`src/rtl/eq_pkg.sv`:
```
// Shared types and constants for the slide-pot scheduler.
package eq_pkg;

  localparam int unsigned NUM_POTS = 6;
  localparam int unsigned POT_W    = 12;
  localparam int unsigned CHNL_W   = 3;
  localparam int unsigned IDX_W    = 3;

  typedef enum logic [2:0] {
    IDLE,
    START,
    WAIT,
    STORE,
    ADV,
    GAP
  } pot_state_t;

  typedef logic [IDX_W-1:0] pot_idx_t;

  // A2D channel wired to each slot: LP, B1, B2, B3, HP, volume
  localparam logic [CHNL_W-1:0] POT_CHNL [NUM_POTS] = '{3'd1, 3'd0, 3'd4, 3'd2, 3'd3, 3'd7};

  // Slot index to A2D channel; out-of-range indices fall back to slot 0
  function automatic logic [CHNL_W-1:0] chnl_of(input pot_idx_t idx);
    logic [CHNL_W-1:0] c;
    c = POT_CHNL[0];
    for (int unsigned i = 0; i < NUM_POTS; i++) begin
      if (idx == pot_idx_t'(i)) c = POT_CHNL[i];
    end
    return c;
  endfunction

endpackage

```
`src/rtl/slide_pot_sched_pot_iir.sv`:
```
// Two-tap averaging stage for pot samples: (prev + sample + 1) >> 1.
// Present only when POT_FILT_EN is defined.
`ifdef POT_FILT_EN
module pot_iir
  import eq_pkg::*;
(
  input  logic [POT_W-1:0] prev,
  input  logic [POT_W-1:0] sample,
  input  logic             bypass,
  output logic [POT_W-1:0] avg_c
);

  logic [POT_W:0] sum;

  // Round-half-up average in a 13-bit intermediate; bypass loads the raw sample
  always_comb begin
    sum   = (POT_W+1)'(prev) + (POT_W+1)'(sample) + (POT_W+1)'(1);
    avg_c = bypass ? sample : sum[POT_W:1];
  end

endmodule
`endif

```
`src/rtl/slide_pot_sched.sv`:
```
// Round-robin scheduler that samples the six equalizer slide-pots through
// the A2D SPI master and holds the latest result of each in a register.
// Optional feature macro: POT_FILT_EN (averaging filter on each store).
module slide_pot_sched
  import eq_pkg::*;
#(
  parameter int unsigned GAP_CYC = 1024,
  parameter int unsigned TMO_CYC = 4096
) (
  input  logic              clk,
  input  logic              rst,
  input  logic              en,
  output logic              strt_cnv,
  output logic [CHNL_W-1:0] chnnl,
  input  logic              cnv_cmplt,
  input  logic [POT_W-1:0]  res,
  output logic [POT_W-1:0]  LP_pot,
  output logic [POT_W-1:0]  B1_pot,
  output logic [POT_W-1:0]  B2_pot,
  output logic [POT_W-1:0]  B3_pot,
  output logic [POT_W-1:0]  HP_pot,
  output logic [POT_W-1:0]  volume,
  output logic              pots_vld,
  output logic              sweep_done,
  output logic              a2d_err
);

  localparam int unsigned CNT_MAX_CYC = (GAP_CYC > TMO_CYC) ? GAP_CYC : TMO_CYC;
  localparam int unsigned CNT_W       = $clog2(CNT_MAX_CYC) + 1;
  localparam logic [CNT_W-1:0] GAP_LAST  = CNT_W'(GAP_CYC - 1);
  localparam logic [CNT_W-1:0] TMO_LAST  = CNT_W'(TMO_CYC - 1);
  localparam logic [CNT_W-1:0] CNT_SAT   = '1;
  localparam pot_idx_t         LAST_SLOT = pot_idx_t'(NUM_POTS - 1);

  pot_state_t        state_q, state_d;
  pot_idx_t          idx_q, idx_d;
  logic [CNT_W-1:0]  cnt_q, cnt_d;
  logic [CNT_W-1:0]  cnt_inc;
  logic [POT_W-1:0]  res_q, res_d;
  logic [POT_W-1:0]  pot_q [NUM_POTS];
  logic [POT_W-1:0]  pot_d [NUM_POTS];
  logic              strt_cnv_q, strt_cnv_d;
  logic [CHNL_W-1:0] chnnl_q, chnnl_d;
  logic              sweep_done_q, sweep_done_d;
  logic              pots_vld_q, pots_vld_d;
  logic              a2d_err_q, a2d_err_d;
  logic              sweep_err_q, sweep_err_d;
  logic [POT_W-1:0]  store_val;

`ifdef POT_FILT_EN
  logic              first_sweep_q, first_sweep_d;
  logic [POT_W-1:0]  cur_pot;

  // Current slot's held value feeds the averaging stage
  always_comb begin
    cur_pot = pot_q[0];
    for (int unsigned i = 0; i < NUM_POTS; i++) begin
      if (idx_q == pot_idx_t'(i)) cur_pot = pot_q[i];
    end
  end

  pot_iir u_pot_iir (
    .prev   (cur_pot),
    .sample (res_q),
    .bypass (first_sweep_q),
    .avg_c  (store_val)
  );
`else
  assign store_val = res_q;
`endif

  // Saturating increment shared by the gap and timeout counts
  assign cnt_inc = (cnt_q == CNT_SAT) ? cnt_q : cnt_q + CNT_W'(1);

  // Next-state and registered-output logic
  always_comb begin
    state_d      = state_q;
    idx_d        = idx_q;
    cnt_d        = cnt_q;
    res_d        = res_q;
    pot_d        = pot_q;
    strt_cnv_d   = 1'b0;
    sweep_done_d = 1'b0;
    pots_vld_d   = pots_vld_q;
    a2d_err_d    = a2d_err_q;
    sweep_err_d  = sweep_err_q;
`ifdef POT_FILT_EN
    first_sweep_d = first_sweep_q;
`endif

    case (state_q)
      IDLE: begin
        if (en) state_d = START;
      end

      START: begin
        cnt_d   = '0;
        state_d = WAIT;
        if (idx_q == '0) sweep_err_d = 1'b0;
      end

      // A completion on the final timeout cycle still counts as a result
      WAIT: begin
        if (cnv_cmplt) begin
          res_d   = res;
          state_d = STORE;
        end else if (cnt_q >= TMO_LAST) begin
          a2d_err_d   = 1'b1;
          sweep_err_d = 1'b1;
          state_d     = ADV;
        end else begin
          cnt_d = cnt_inc;
        end
      end

      STORE: begin
        for (int unsigned i = 0; i < NUM_POTS; i++) begin
          if (idx_q == pot_idx_t'(i)) pot_d[i] = store_val;
        end
        state_d = ADV;
      end

      ADV: begin
        if (idx_q == LAST_SLOT) begin
          idx_d        = '0;
          cnt_d        = '0;
          sweep_done_d = 1'b1;
          if (!sweep_err_q) pots_vld_d = 1'b1;
`ifdef POT_FILT_EN
          first_sweep_d = 1'b0;
`endif
          state_d = GAP;
        end else begin
          idx_d   = idx_q + pot_idx_t'(1);
          state_d = en ? START : IDLE;
        end
      end

      GAP: begin
        if (!en) begin
          state_d = IDLE;
        end else if (cnt_q >= GAP_LAST) begin
          state_d = START;
        end else begin
          cnt_d = cnt_inc;
        end
      end

      default: state_d = IDLE;
    endcase

    strt_cnv_d = (state_d == START);
    chnnl_d    = chnl_of(idx_d);
  end

  // State and output registers with synchronous reset
  always_ff @(posedge clk) begin
    if (rst) begin
      state_q      <= IDLE;
      idx_q        <= '0;
      cnt_q        <= '0;
      res_q        <= '0;
      for (int unsigned i = 0; i < NUM_POTS; i++) pot_q[i] <= '0;
      strt_cnv_q   <= 1'b0;
      chnnl_q      <= POT_CHNL[0];
      sweep_done_q <= 1'b0;
      pots_vld_q   <= 1'b0;
      a2d_err_q    <= 1'b0;
      sweep_err_q  <= 1'b0;
`ifdef POT_FILT_EN
      first_sweep_q <= 1'b1;
`endif
    end else begin
      state_q      <= state_d;
      idx_q        <= idx_d;
      cnt_q        <= cnt_d;
      res_q        <= res_d;
      pot_q        <= pot_d;
      strt_cnv_q   <= strt_cnv_d;
      chnnl_q      <= chnnl_d;
      sweep_done_q <= sweep_done_d;
      pots_vld_q   <= pots_vld_d;
      a2d_err_q    <= a2d_err_d;
      sweep_err_q  <= sweep_err_d;
`ifdef POT_FILT_EN
      first_sweep_q <= first_sweep_d;
`endif
    end
  end

  assign strt_cnv   = strt_cnv_q;
  assign chnnl      = chnnl_q;
  assign sweep_done = sweep_done_q;
  assign pots_vld   = pots_vld_q;
  assign a2d_err    = a2d_err_q;
  assign LP_pot     = pot_q[0];
  assign B1_pot     = pot_q[1];
  assign B2_pot     = pot_q[2];
  assign B3_pot     = pot_q[3];
  assign HP_pot     = pot_q[4];
  assign volume     = pot_q[5];

endmodule

```
`config.mk`:
```
export PLATFORM = ihp-sg13g2
export DESIGN_NAME = slide_pot_sched
export DESIGN_NICKNAME = d
export VERILOG_FILES = /design/src/rtl/eq_pkg.sv /design/src/rtl/slide_pot_sched_pot_iir.sv /design/src/rtl/slide_pot_sched.sv
export SDC_FILE = /design/constraint.sdc
export NUM_CORES = 1
export LEC_CHECK = 0
export BUFFER_PORTS_ARGS = -buffer_cell sg13g2_buf_2
export CAP_MARGIN = 40
export CORE_UTILIZATION = 51
export CTS_CLUSTER_SIZE = 4
export DETAILED_ROUTE_END_ITERATION = 16
export HOLD_SLACK_MARGIN = 0.03
export PLACE_DENSITY = 0.78
export REMOVE_ABC_BUFFERS = 1
export SYNTH_ARGS = -nofsm -noshare
export SYNTH_HDL_FRONTEND = slang
export SYNTH_SLANG_ARGS = --single-unit
```
`constraint.sdc`:
```
create_clock -name clk -period 1.4 [get_ports clk]
set_clock_uncertainty 0.1 [all_clocks]
set_input_delay 0.28 -clock clk [delete_from_list [all_inputs] [get_ports clk]]
set_output_delay 0.28 -clock clk [all_outputs]
set_load 0.01 [all_outputs]
```
==> results of run 1 <==
-- what timing repair did --
| action | 4_1_cts | 5_1_grt |
|---|---|---|
| setup endpoints to repair | 9 | 73 |
| pin swaps | 0 | 9 |
| gates resized for setup | 1 | 30 |
| setup buffers | 0 | 9 |
-- stage by stage --
step | cells | power [mW] | util, % | setup slack (ns) | hold WS [ns]
floorplan | 652 | 4.49 | - | -0.675 | 0.177
global placement | 832 | 4.60 | 60.8 | 0.0491 | 0.180
detailed placement | 832 | 4.60 | 60.8 | -0.0287 | 0.188
CTS | 850 | 7.20 | 64.8 | 0.00555 | 0.0338
global route | 859 | 7.38 | 65.7 | -0.0342 | 0.0380
finish | 859 | 7.19 | 65.7 | 0.0462 | 0.0574
-- registers in the layout, summed over array words and instances (netlist names) --
signal	cells
sweep_err_q	1
strt_cnv	1
idx_q	3
sweep_done	1
B3_pot	12
cnt_q	13
state_q	3
B2_pot	12
chnnl	3
a2d_err	1
res_q	12
HP_pot	12
volume	12
B1_pot	12
pots_vld	1
LP_pot	12
-- area by class of cell --
cell class,count,share of cell area [%]
Inverter,14,0.658
Timing Repair Buffer,189,13.5
Tie cell,111,6.49
Sequential cell,111,43.9
Multi-Input combinational cell,416,29.4
Clock inverter,1,0.0439
Clock buffer,17,6.04
-- layer usage --
layer,track usage [%],up-vias
Metal5,0,-
Metal4,0,0
Metal3,14.0,142
Metal2,24.3,2175
Metal1,-,2499
-- report_power, final --
part	internal, mW	switching (mW)	total [mW]
combinational	0.0919	0.160	0.252
sequential	4.32	0.0302	4.35
clock	1.71	0.883	2.60
total	6.12	1.07	7.19
-- placed cells by master (no fill, tap or decap), types with 10 or more instances in the layout --
master	Yosys	final
nand2_1	183	182
a21oi_1	93	92
o21ai_1	26	26
nand4_1	17	17
buf_1	37	71
nand3_1	10	10
tiehi	1	111
buf_16	3	16
inv_1	13	14
nor3_1	12	12
nor2_1	18	17
buf_2	7	109
dfrbpq_1	111	103
-- final timing paths --
check	start	endpoint	slack, ns	cells past startpoint
setup reg to reg	state_q[1]	volume[4]	0.05	8
setup / recovery	state_q[1]	volume[4]	0.05	8
hold reg to reg	pots_vld	pots_vld	0.19	2
hold / removal	res[7]	res_q[7]	0.06	3
-- cells in the mapped netlist --
| cell type | number | area share, % |
|---|---|---|
| nand4_1 | 17 | 1.9 |
| nor2b_2 | 3 | 0.39 |
| nand2b_2 | 1 | 0.15 |
| inv_1 | 13 | 0.72 |
| nand3_1 | 10 | 0.92 |
| nand2_1 | 183 | 13 |
| nor4_2 | 1 | 0.22 |
| and3_1 | 9 | 1.2 |
| buf_16 | 3 | 1.4 |
| a221oi_1 | 5 | 0.74 |
| nand3b_1 | 4 | 0.51 |
| or2_1 | 3 | 0.28 |
| o21ai_1 | 26 | 2.4 |
| buf_1 | 37 | 2.7 |
| mux2_1 | 1 | 0.18 |
| nor3_1 | 12 | 1.1 |
| a22oi_1 | 4 | 0.44 |
| and4_1 | 1 | 0.15 |
| nor4_1 | 5 | 0.55 |
| a21o_1 | 3 | 0.39 |
| dfrbpq_1 | 111 | 55 |
| nor2_2 | 1 | 0.11 |
| a21oi_2 | 1 | 0.15 |
| and2_1 | 3 | 0.28 |
| a21oi_1 | 93 | 8.6 |
| a21o_2 | 1 | 0.15 |
| buf_2 | 7 | 0.64 |
| buf_4 | 2 | 0.29 |
| buf_8 | 10 | 2.4 |
| inv_2 | 1 | 0.074 |
| nor2b_1 | 4 | 0.37 |
| xnor2_1 | 1 | 0.15 |
| tiehi | 1 | 0.074 |
| or3_1 | 2 | 0.26 |
| nand2b_1 | 4 | 0.37 |
| nor2_1 | 18 | 1.3 |
-- critical path, delay by kind of cell, from the launching register on --
family | cells | cell delay, ns
DFF | 1 | 0.24
AOI/OAI and AO/OA | 1 | 0.11
and+or+nand+nor | 4 | 0.41
buffers and inverters | 3 | 0.35
-- cells by family (layout without fill, tap and decap cells) --
family	count (synthesis)	in the layout	synth area share, %
xor+xnor	1	1	0.147
mux	1	1	0.184
flops	111	111	55.1
compound gates	133	133	12.8
buf+inv	73	221	8.22
other cells	1	111	0.0736
simple gates	281	281	23.5
==> flow_metrics.env, run 1 <==
export IMPL_nFillCells=960
export IMPL_cp_arrival_ns=1.41
export IMPL_crit_type="flip-flop to flip-flop"
export IMPL_worstSetupEndpointType="flip-flop"
export IMPL_avgSynthCellArea_sq_um=16.4
export IMPL_port_buffers=94
export IMPL_gp_congestion=0.527
export IMPL_rows=36
export IMPL_timing_worst_slew_pin_value_ns=0.291
export IMPL_cpMaxStageDelayCell="dfrbpq_2"
export IMPL_diodes=0
export IMPL_clk_latency_ns=0.30
export IMPL_hpwl_mm=15.5
export IMPL_synth_cells=601
export IMPL_fin_crit_ns=1.35
export IMPL_synth_cell_types=36
export IMPL_fin_area_sq_mm=0.0124
export IMPL_crit_chain="buf_1, nor2b_2, nand3_1, buf_4, nor2_1, buf_1, nand2_1, a21oi_1"
export IMPL_vias=4816
export IMPL_slew_viol_final=0
export IMPL_cts_htree_levels=4
export IMPL_grt_max_degree=17
export IMPL_p_leak_nw=470
export IMPL_cts_hold_buf=0
export IMPL_drt_first_iter_violations=346
export IMPL_fin_tns_setup_ns=0
export IMPL_highest_layer="Metal4"
export IMPL_final_seq_area_sq_mm=0.00545
export IMPL_ant_nets=0
export IMPL_cap_violations=0
export IMPL_irDropWorstVdd_v=0.0124
export IMPL_core_area_sq_mm=0.0189
export IMPL_grt_setup_unrepaired="true"
export IMPL_multi_input_area_sq_mm=0.00364
export IMPL_min_path_type="input port to flip-flop"
export IMPL_syn_to_final_growth_pct=25.7
export IMPL_start_util_pct=52.3
export IMPL_ys_seq_elements=111
export IMPL_grt_pass1_wl_mm=32.3
export IMPL_layout_drive_gt1_share_pct=18.4
export IMPL_wl_mm=20.6
export IMPL_dieArea_sq_mm=0.0303
export IMPL_grt_antenna_before_repair=0
export IMPL_hold_viol_final=0
export IMPL_crit_top_cell="buf_1"
export IMPL_pin_count=95
export IMPL_crit_required_ns=1.46
export IMPL_cts_buffer_depth=2
export IMPL_min_period_over_period_pct=96.7
export IMPL_wl_metal3_mm=8.94
export IMPL_first_pass_iters=4
export IMPL_drv_fanout=1
export IMPL_slowest_delay_ns=0.24
export IMPL_clock_fmax_ghz=0.739
export IMPL_dr_wl_metal4_microns=628
export IMPL_routed_via_density=5.61
export IMPL_die_w_microns=174
export IMPL_crit_path_max_fanout=8
export IMPL_ys_seq_area_share_pct=55.1
export IMPL_cts_root_buf="buf_8"
export IMPL_setup_viol=0
export IMPL_max_slew_margin_pct=88.4
export IMPL_start_kind="flip-flop"
export IMPL_drt_metal2_wl_mm=11.1
export IMPL_grt_pass1_vias=4898
export IMPL_ys_warn_count=1
export IMPL_outcome="finished, violations left"
export IMPL_numCtsBuffers=17
export IMPL_dieHeight_microns=174
export IMPL_wire_per_inst_microns=24.0
export IMPL_clkSlewWorstSetupHoldPaths_ns=0.03
export IMPL_cts_tree="done"
export IMPL_overflow=0
export IMPL_nWellTaps=0
export IMPL_synth_area_sq_mm=0.00987
export IMPL_place_area_sq_mm=0.0115
export IMPL_cts_sinks=111
export IMPL_grt_total_usage_pct=9.26
export IMPL_powerDensity_mw_per_mm2=580
export IMPL_nets=876
export IMPL_violations="fanout limit"
export IMPL_drc_errors=0
Power figures use the tool's default switching activity.
==> run 2: changes to the inputs <==
--- a/config.mk
+++ b/config.mk
@@ -8,11 +8,13 @@
 export BUFFER_PORTS_ARGS = -buffer_cell sg13g2_buf_2
 export CAP_MARGIN = 40
 export CORE_UTILIZATION = 51
+export CTS_CLUSTER_DIAMETER = 100
 export CTS_CLUSTER_SIZE = 4
 export DETAILED_ROUTE_END_ITERATION = 16
 export HOLD_SLACK_MARGIN = 0.03
-export PLACE_DENSITY = 0.78
+export PLACE_DENSITY = 0.88
 export REMOVE_ABC_BUFFERS = 1
+export SETUP_SLACK_MARGIN = 0.2
 export SYNTH_ARGS = -nofsm -noshare
 export SYNTH_HDL_FRONTEND = slang
 export SYNTH_SLANG_ARGS = --single-unit
==> flow_metrics.env, run 2 (synthesis results as in run 1) <==
export IMPL_first_pass_iters=5
export IMPL_final_cell_mix="buf_2, nand2_1, tiehi"
export IMPL_cap_violations=0
export IMPL_largest_reg_flops=13
export IMPL_die_w_microns=174
export IMPL_pin_count=95
export IMPL_nFillCells=729
export IMPL_irDropWorstVdd_v=0.0122
export IMPL_slowest_delay_ns=0.23
export IMPL_seqPwrFrac_pct=59.4
export IMPL_port_buffers=94
export IMPL_powerDensity_mw_per_mm2=537
export IMPL_crit_path_max_fanout=6
export IMPL_setup_viol=3
export IMPL_syn_to_final_growth_pct=38.0
export IMPL_outcome="finished, violations left"
export IMPL_p_total_mw=7.31
export IMPL_r2r_slack_ns=-0.05
export IMPL_drt_first_iter_violations=539
export IMPL_grt_setup_unrepaired="true"
export IMPL_layout_drive_gt1_share_pct=36.2
export IMPL_ant_nets=0
export IMPL_gp_congestion=0.508
export IMPL_fin_area_sq_mm=0.0136
export IMPL_hpwl_mm=15.6
export IMPL_wl_mm=27.3
export IMPL_crit_required_ns=1.47
export IMPL_start_kind="flip-flop"
export IMPL_intPower_mw=6.15
export IMPL_timing_worst_slew_pin_value_ns=0.291
export IMPL_multi_input_area_sq_mm=0.00421
export IMPL_grt_max_degree=17
export IMPL_routed_via_density=6.40
export IMPL_final_common_cell="buf_2"
export IMPL_combPwrFrac_pct=4.4
export IMPL_regMostFlops="cnt_q"
export IMPL_numCtsBuffers=17
export IMPL_vias=5707
export IMPL_final_seq_area_sq_mm=0.00546
export IMPL_cp_arrival_ns=1.52
export IMPL_grt_pass1_wl_mm=33.4
export IMPL_dieArea_sq_mm=0.0303
export IMPL_cts_sinks=111
export IMPL_drc_errors=0
export IMPL_core_area_sq_mm=0.0189
export IMPL_clock_fmax_ghz=0.691
export IMPL_min_path_type="input port to flip-flop"
export IMPL_slew_viol_final=0
export IMPL_grt_pass1_vias=4947
export IMPL_wire_per_inst_microns=30.6
export IMPL_min_period_over_period_pct=103
export IMPL_cpMaxStageDelayCell="nor4_2"
export IMPL_dieHeight_microns=174
export IMPL_cts_htree_levels=4
export IMPL_violations="fanout limit, setup timing"
export IMPL_clock_power_share_pct=36.2
export IMPL_diodes=0
export IMPL_start_util_pct=52.3
export IMPL_overflow=0
export IMPL_worstSetupEndpointType="flip-flop"
export IMPL_cts_tree="done"
export IMPL_rows=36
export IMPL_crit_chain="nand3_1, nor4_2, o21ai_1, buf_4, buf_1, a21o_2, a21oi_2"
export IMPL_cts_buffer_depth=2
export IMPL_drv_fanout=1
export IMPL_grt_total_usage_pct=9.66
export IMPL_swShare_pct=15.9
export IMPL_fin_crit_ns=1.45
export IMPL_p_sw_mw=1.16
export IMPL_crit_type="flip-flop to flip-flop"
export IMPL_clk_latency_ns=0.30
export IMPL_nets=909
export IMPL_p_leak_nw=452
export IMPL_grt_antenna_before_repair=0
export IMPL_worst_slack_ns=-0.0476
export IMPL_place_area_sq_mm=0.0115
export IMPL_cts_root_buf="buf_8"
export IMPL_clkSlewWorstSetupHoldPaths_ns=0.03
export IMPL_hold_viol_final=0
export IMPL_max_slew_margin_pct=88.4
export IMPL_nWellTaps=0
==> run 2: changes by cell type in the layout (fill, tap and decap cells not counted), sizes merged <==
cell	before	now
buf	206	239
==> run 2: layout make-up <==
cell class	instances	share of cell area, %
clock inverters	1	0.0400
tie cells	111	5.92
clock buffers	17	5.50
multi-input cells	416	30.9
inverters	14	0.600
repair buffers	222	17.0
flip-flops and latches	111	40.1
==> run 2: power groups by stage <==
stage	registers [mW]	logic, mW	clock network, mW
after floorplan	4.37	0.114	0
after global placement	4.38	0.230	0
after detailed placement	4.38	0.236	0
after CTS	4.34	0.264	2.62
after global routing	4.35	0.347	2.77
final	4.35	0.322	2.65
==> run 2: per-layer routing <==
metal	track usage (%)	vias up	wire [microns]
Metal5	0	-	84
Metal4	0.612	14	3570
Metal3	13.9	459	10300
Metal2	25.7	2660	13300
Metal1	-	2574	-
==> run 2: final timing paths <==
kind | cells after the start | from | endpoint
max | 7 | cnt_q[1] | cnt_q[0]
min | 3 | res[10] | res_q[10]
max reg2reg | 7 | cnt_q[1] | cnt_q[0]
min reg2reg | 2 | B1_pot[5] | B1_pot[5]
==> run 2: timing repair <==
action / in CTS / in global routing
hold buffers: 0 / 0
endpoints found under the setup margin: 97 / 99
setup buffers: 20 / 24
gates resized for setup: 45 / 174
pin swaps: 20 / 47
==> run 2: worst max-delay path: cells and delay by family, from the launching register on <==
family / cells / cell delay, ns
AO/OA/AOI/OAI: 3 / 0.39
flip-flops: 1 / 0.21
AND/OR/NAND/NOR: 2 / 0.39
buffers and inverters: 2 / 0.23
==> run 2: stage by stage <==
step	hold WS, ns	util [%]	instances	setup WS (ns)	setup TNS, ns
finish	0.0520	72.1	892	-0.0476	-0.0608
global route	0.0283	72.1	892	-0.0852	-0.604
CTS	0.0403	66.6	868	0.0568	0
detailed placement	0.182	60.8	830	0.0116	0
global placement	0.172	60.7	829	0.0705	0
floorplan	0.177	-	652	-0.675	-15.57
==> run 3: changes to the inputs <==
--- a/config.mk
+++ b/config.mk
@@ -7,12 +7,12 @@
 export LEC_CHECK = 0
 export BUFFER_PORTS_ARGS = -buffer_cell sg13g2_buf_2
 export CAP_MARGIN = 40
-export CORE_UTILIZATION = 51
+export CORE_UTILIZATION = 36
 export CTS_CLUSTER_DIAMETER = 100
 export CTS_CLUSTER_SIZE = 4
 export DETAILED_ROUTE_END_ITERATION = 16
 export HOLD_SLACK_MARGIN = 0.03
-export PLACE_DENSITY = 0.88
+export PLACE_DENSITY = 0.68
 export REMOVE_ABC_BUFFERS = 1
 export SETUP_SLACK_MARGIN = 0.2
 export SYNTH_ARGS = -nofsm -noshare
==> flow_metrics.env, run 3 (synthesis results as in run 1) <==
export IMPL_setup_viol=0
export IMPL_routed_via_density=5.31
export IMPL_core_area_sq_mm=0.0268
export IMPL_crit_required_ns=1.47
export IMPL_numCtsBuffers=17
export IMPL_max_slew_margin_pct=89.0
export IMPL_min_period_over_period_pct=98.0
export IMPL_clock_fmax_ghz=0.729
export IMPL_seqPwrFrac_pct=60.1
export IMPL_grtUsagemetal4_pct=0
export IMPL_crit_path_max_fanout=7
export IMPL_clock_power_share_pct=35.9
export IMPL_grt_busiest_layer="Metal2"
export IMPL_p_sw_mw=1.08
export IMPL_gp_congestion=0.492
export IMPL_nets=915
export IMPL_cts_sinks=111
export IMPL_dieHeight_microns=201
export IMPL_drt_first_iter_violations=286
export IMPL_pin_count=95
export IMPL_final_common_cell="nand2_1"
export IMPL_start_util_pct=36.8
export IMPL_wl_mm=21.7
export IMPL_rows=43
export IMPL_first_pass_iters=4
export IMPL_ant_nets=0
export IMPL_cts_root_buf="buf_8"
export IMPL_drc_errors=0
export IMPL_grt_use_metal3_pct=11.6
export IMPL_hold_viol_final=0
export IMPL_swShare_pct=15.0
export IMPL_hpwl_mm=16.2
export IMPL_cts_hold_buf=0
export IMPL_die_w_microns=201
export IMPL_layout_drive_gt1_share_pct=24.4
export IMPL_min_path_type="input port to flip-flop"
export IMPL_violations="fanout limit"
export IMPL_start_kind="flip-flop"
export IMPL_syn_to_final_growth_pct=32.6
export IMPL_grt_antenna_before_repair=0
export IMPL_dieArea_sq_mm=0.0402
export IMPL_grt_pass1_vias=4898
export IMPL_grt_pass1_wl_mm=32.2
export IMPL_cts_buffer_depth=2
export IMPL_irDropWorstVdd_v=0.0152
export IMPL_regMostFlops="cnt_q"
export IMPL_grt_max_degree=17
export IMPL_grt_total_usage_pct=7.15
export IMPL_intPower_mw=6.15
export IMPL_combPwrFrac_pct=4.0
export IMPL_cts_tree="done"
export IMPL_largest_reg_flops=13
export IMPL_clk_latency_ns=0.30
export IMPL_cap_violations=0
export IMPL_worstSetupEndpointType="flip-flop"
export IMPL_grt_setup_unrepaired="true"
export IMPL_powerDensity_mw_per_mm2=553
export IMPL_grtUsagemetal2_pct=17.6
export IMPL_cp_arrival_ns=1.45
export IMPL_fin_crit_ns=1.37
export IMPL_drv_fanout=1
export IMPL_wire_per_inst_microns=24.1
export IMPL_cts_htree_levels=4
export IMPL_p_total_mw=7.23
export IMPL_fin_tns_setup_ns=0
export IMPL_diodes=0
export IMPL_nFillCells=1597
export IMPL_timing_worst_slew_pin_value_ns=0.276
export IMPL_overflow=0
export IMPL_outcome="finished, violations left"
export IMPL_clkSlewWorstSetupHoldPaths_ns=0.03
export IMPL_port_buffers=94
export IMPL_p_leak_nw=924
export IMPL_crit_type="flip-flop to flip-flop"
export IMPL_final_cell_mix="nand2_1, buf_2, tiehi"
export IMPL_vias=4766
export IMPL_nWellTaps=0
export IMPL_slew_viol_final=0
run 3: final timing paths:
path,slack (ns),start,cells past startpoint,endpoint
max,0.03,state_q[1],10,cnt_q[4]
min,0.06,res[9],3,res_q[9]
max reg2reg,0.03,state_q[1],10,cnt_q[4]
min reg2reg,0.20,B2_pot[6],2,B2_pot[6]
run 3: cell type report:
cell class                      instances  area, sq um  share of cell area, %
Multi-Input combinational cell        416         3770                   28.8
Timing Repair Buffer                  228         2220                   17.0
Clock buffer                           17          749                   5.73
Inverter                               14         78.0                  0.596
Tie cell                              111          806                   6.16
Sequential cell                       111         5460                   41.7
Clock inverter                          1         5.44                 0.0416
run 3: repair_timing:
action                     in CTS  in global routing
gates resized for setup        34                 61
setup endpoints to repair     102                100
pin swaps                      18                 23
gates cloned                    0                  0
setup buffers                  25                 20
run 3: power by group through the flow:
stage	Sequential (mW)	Clock [mW]	Combinational (mW)
2_1_floorplan	4.37	0	0.114
3_3_place_gp	4.38	0	0.238
3_5_place_dp	4.38	0	0.238
4_1_cts	4.34	2.65	0.262
5_1_grt	4.35	2.75	0.321
6_report	4.34	2.60	0.288
run 3: per-stage QoR:
| stage | instance area (sq um) | setup slack (ns) | hold WS (ns) | instances | util (%) |
|---|---|---|---|---|---|
| 2_1_floorplan | 9930 | -0.675 | 0.177 | 652 | - |
| 3_3_place_gp | 11500 | 0.0378 | 0.181 | 835 | 43.0 |
| 3_5_place_dp | 11500 | 0.00596 | 0.188 | 835 | 43.0 |
| 4_1_cts | 12600 | 0.0825 | 0.0438 | 878 | 46.9 |
| 5_1_grt | 13100 | -0.0320 | 0.0309 | 898 | 48.7 |
| 6_report | 13100 | 0.0282 | 0.0565 | 898 | 48.7 |
run 3: routing by layer:
layer   routed length [microns]  part of all wire, %
Metal2                    11400                   53
Metal3                     9540                   44
Metal4                      704                  3.2
Metal5                        0                    0
run 3: critical path: stages (launching register included):
cell,delay (ns)
dfrbpq_2,0.22
buf_2,0.10
nand2b_2,0.06
buf_1,0.10
nor3_1,0.14
o21ai_1,0.09
buf_2,0.12
buf_1,0.08
buf_4,0.09
and3_1,0.08
o21ai_1,0.08
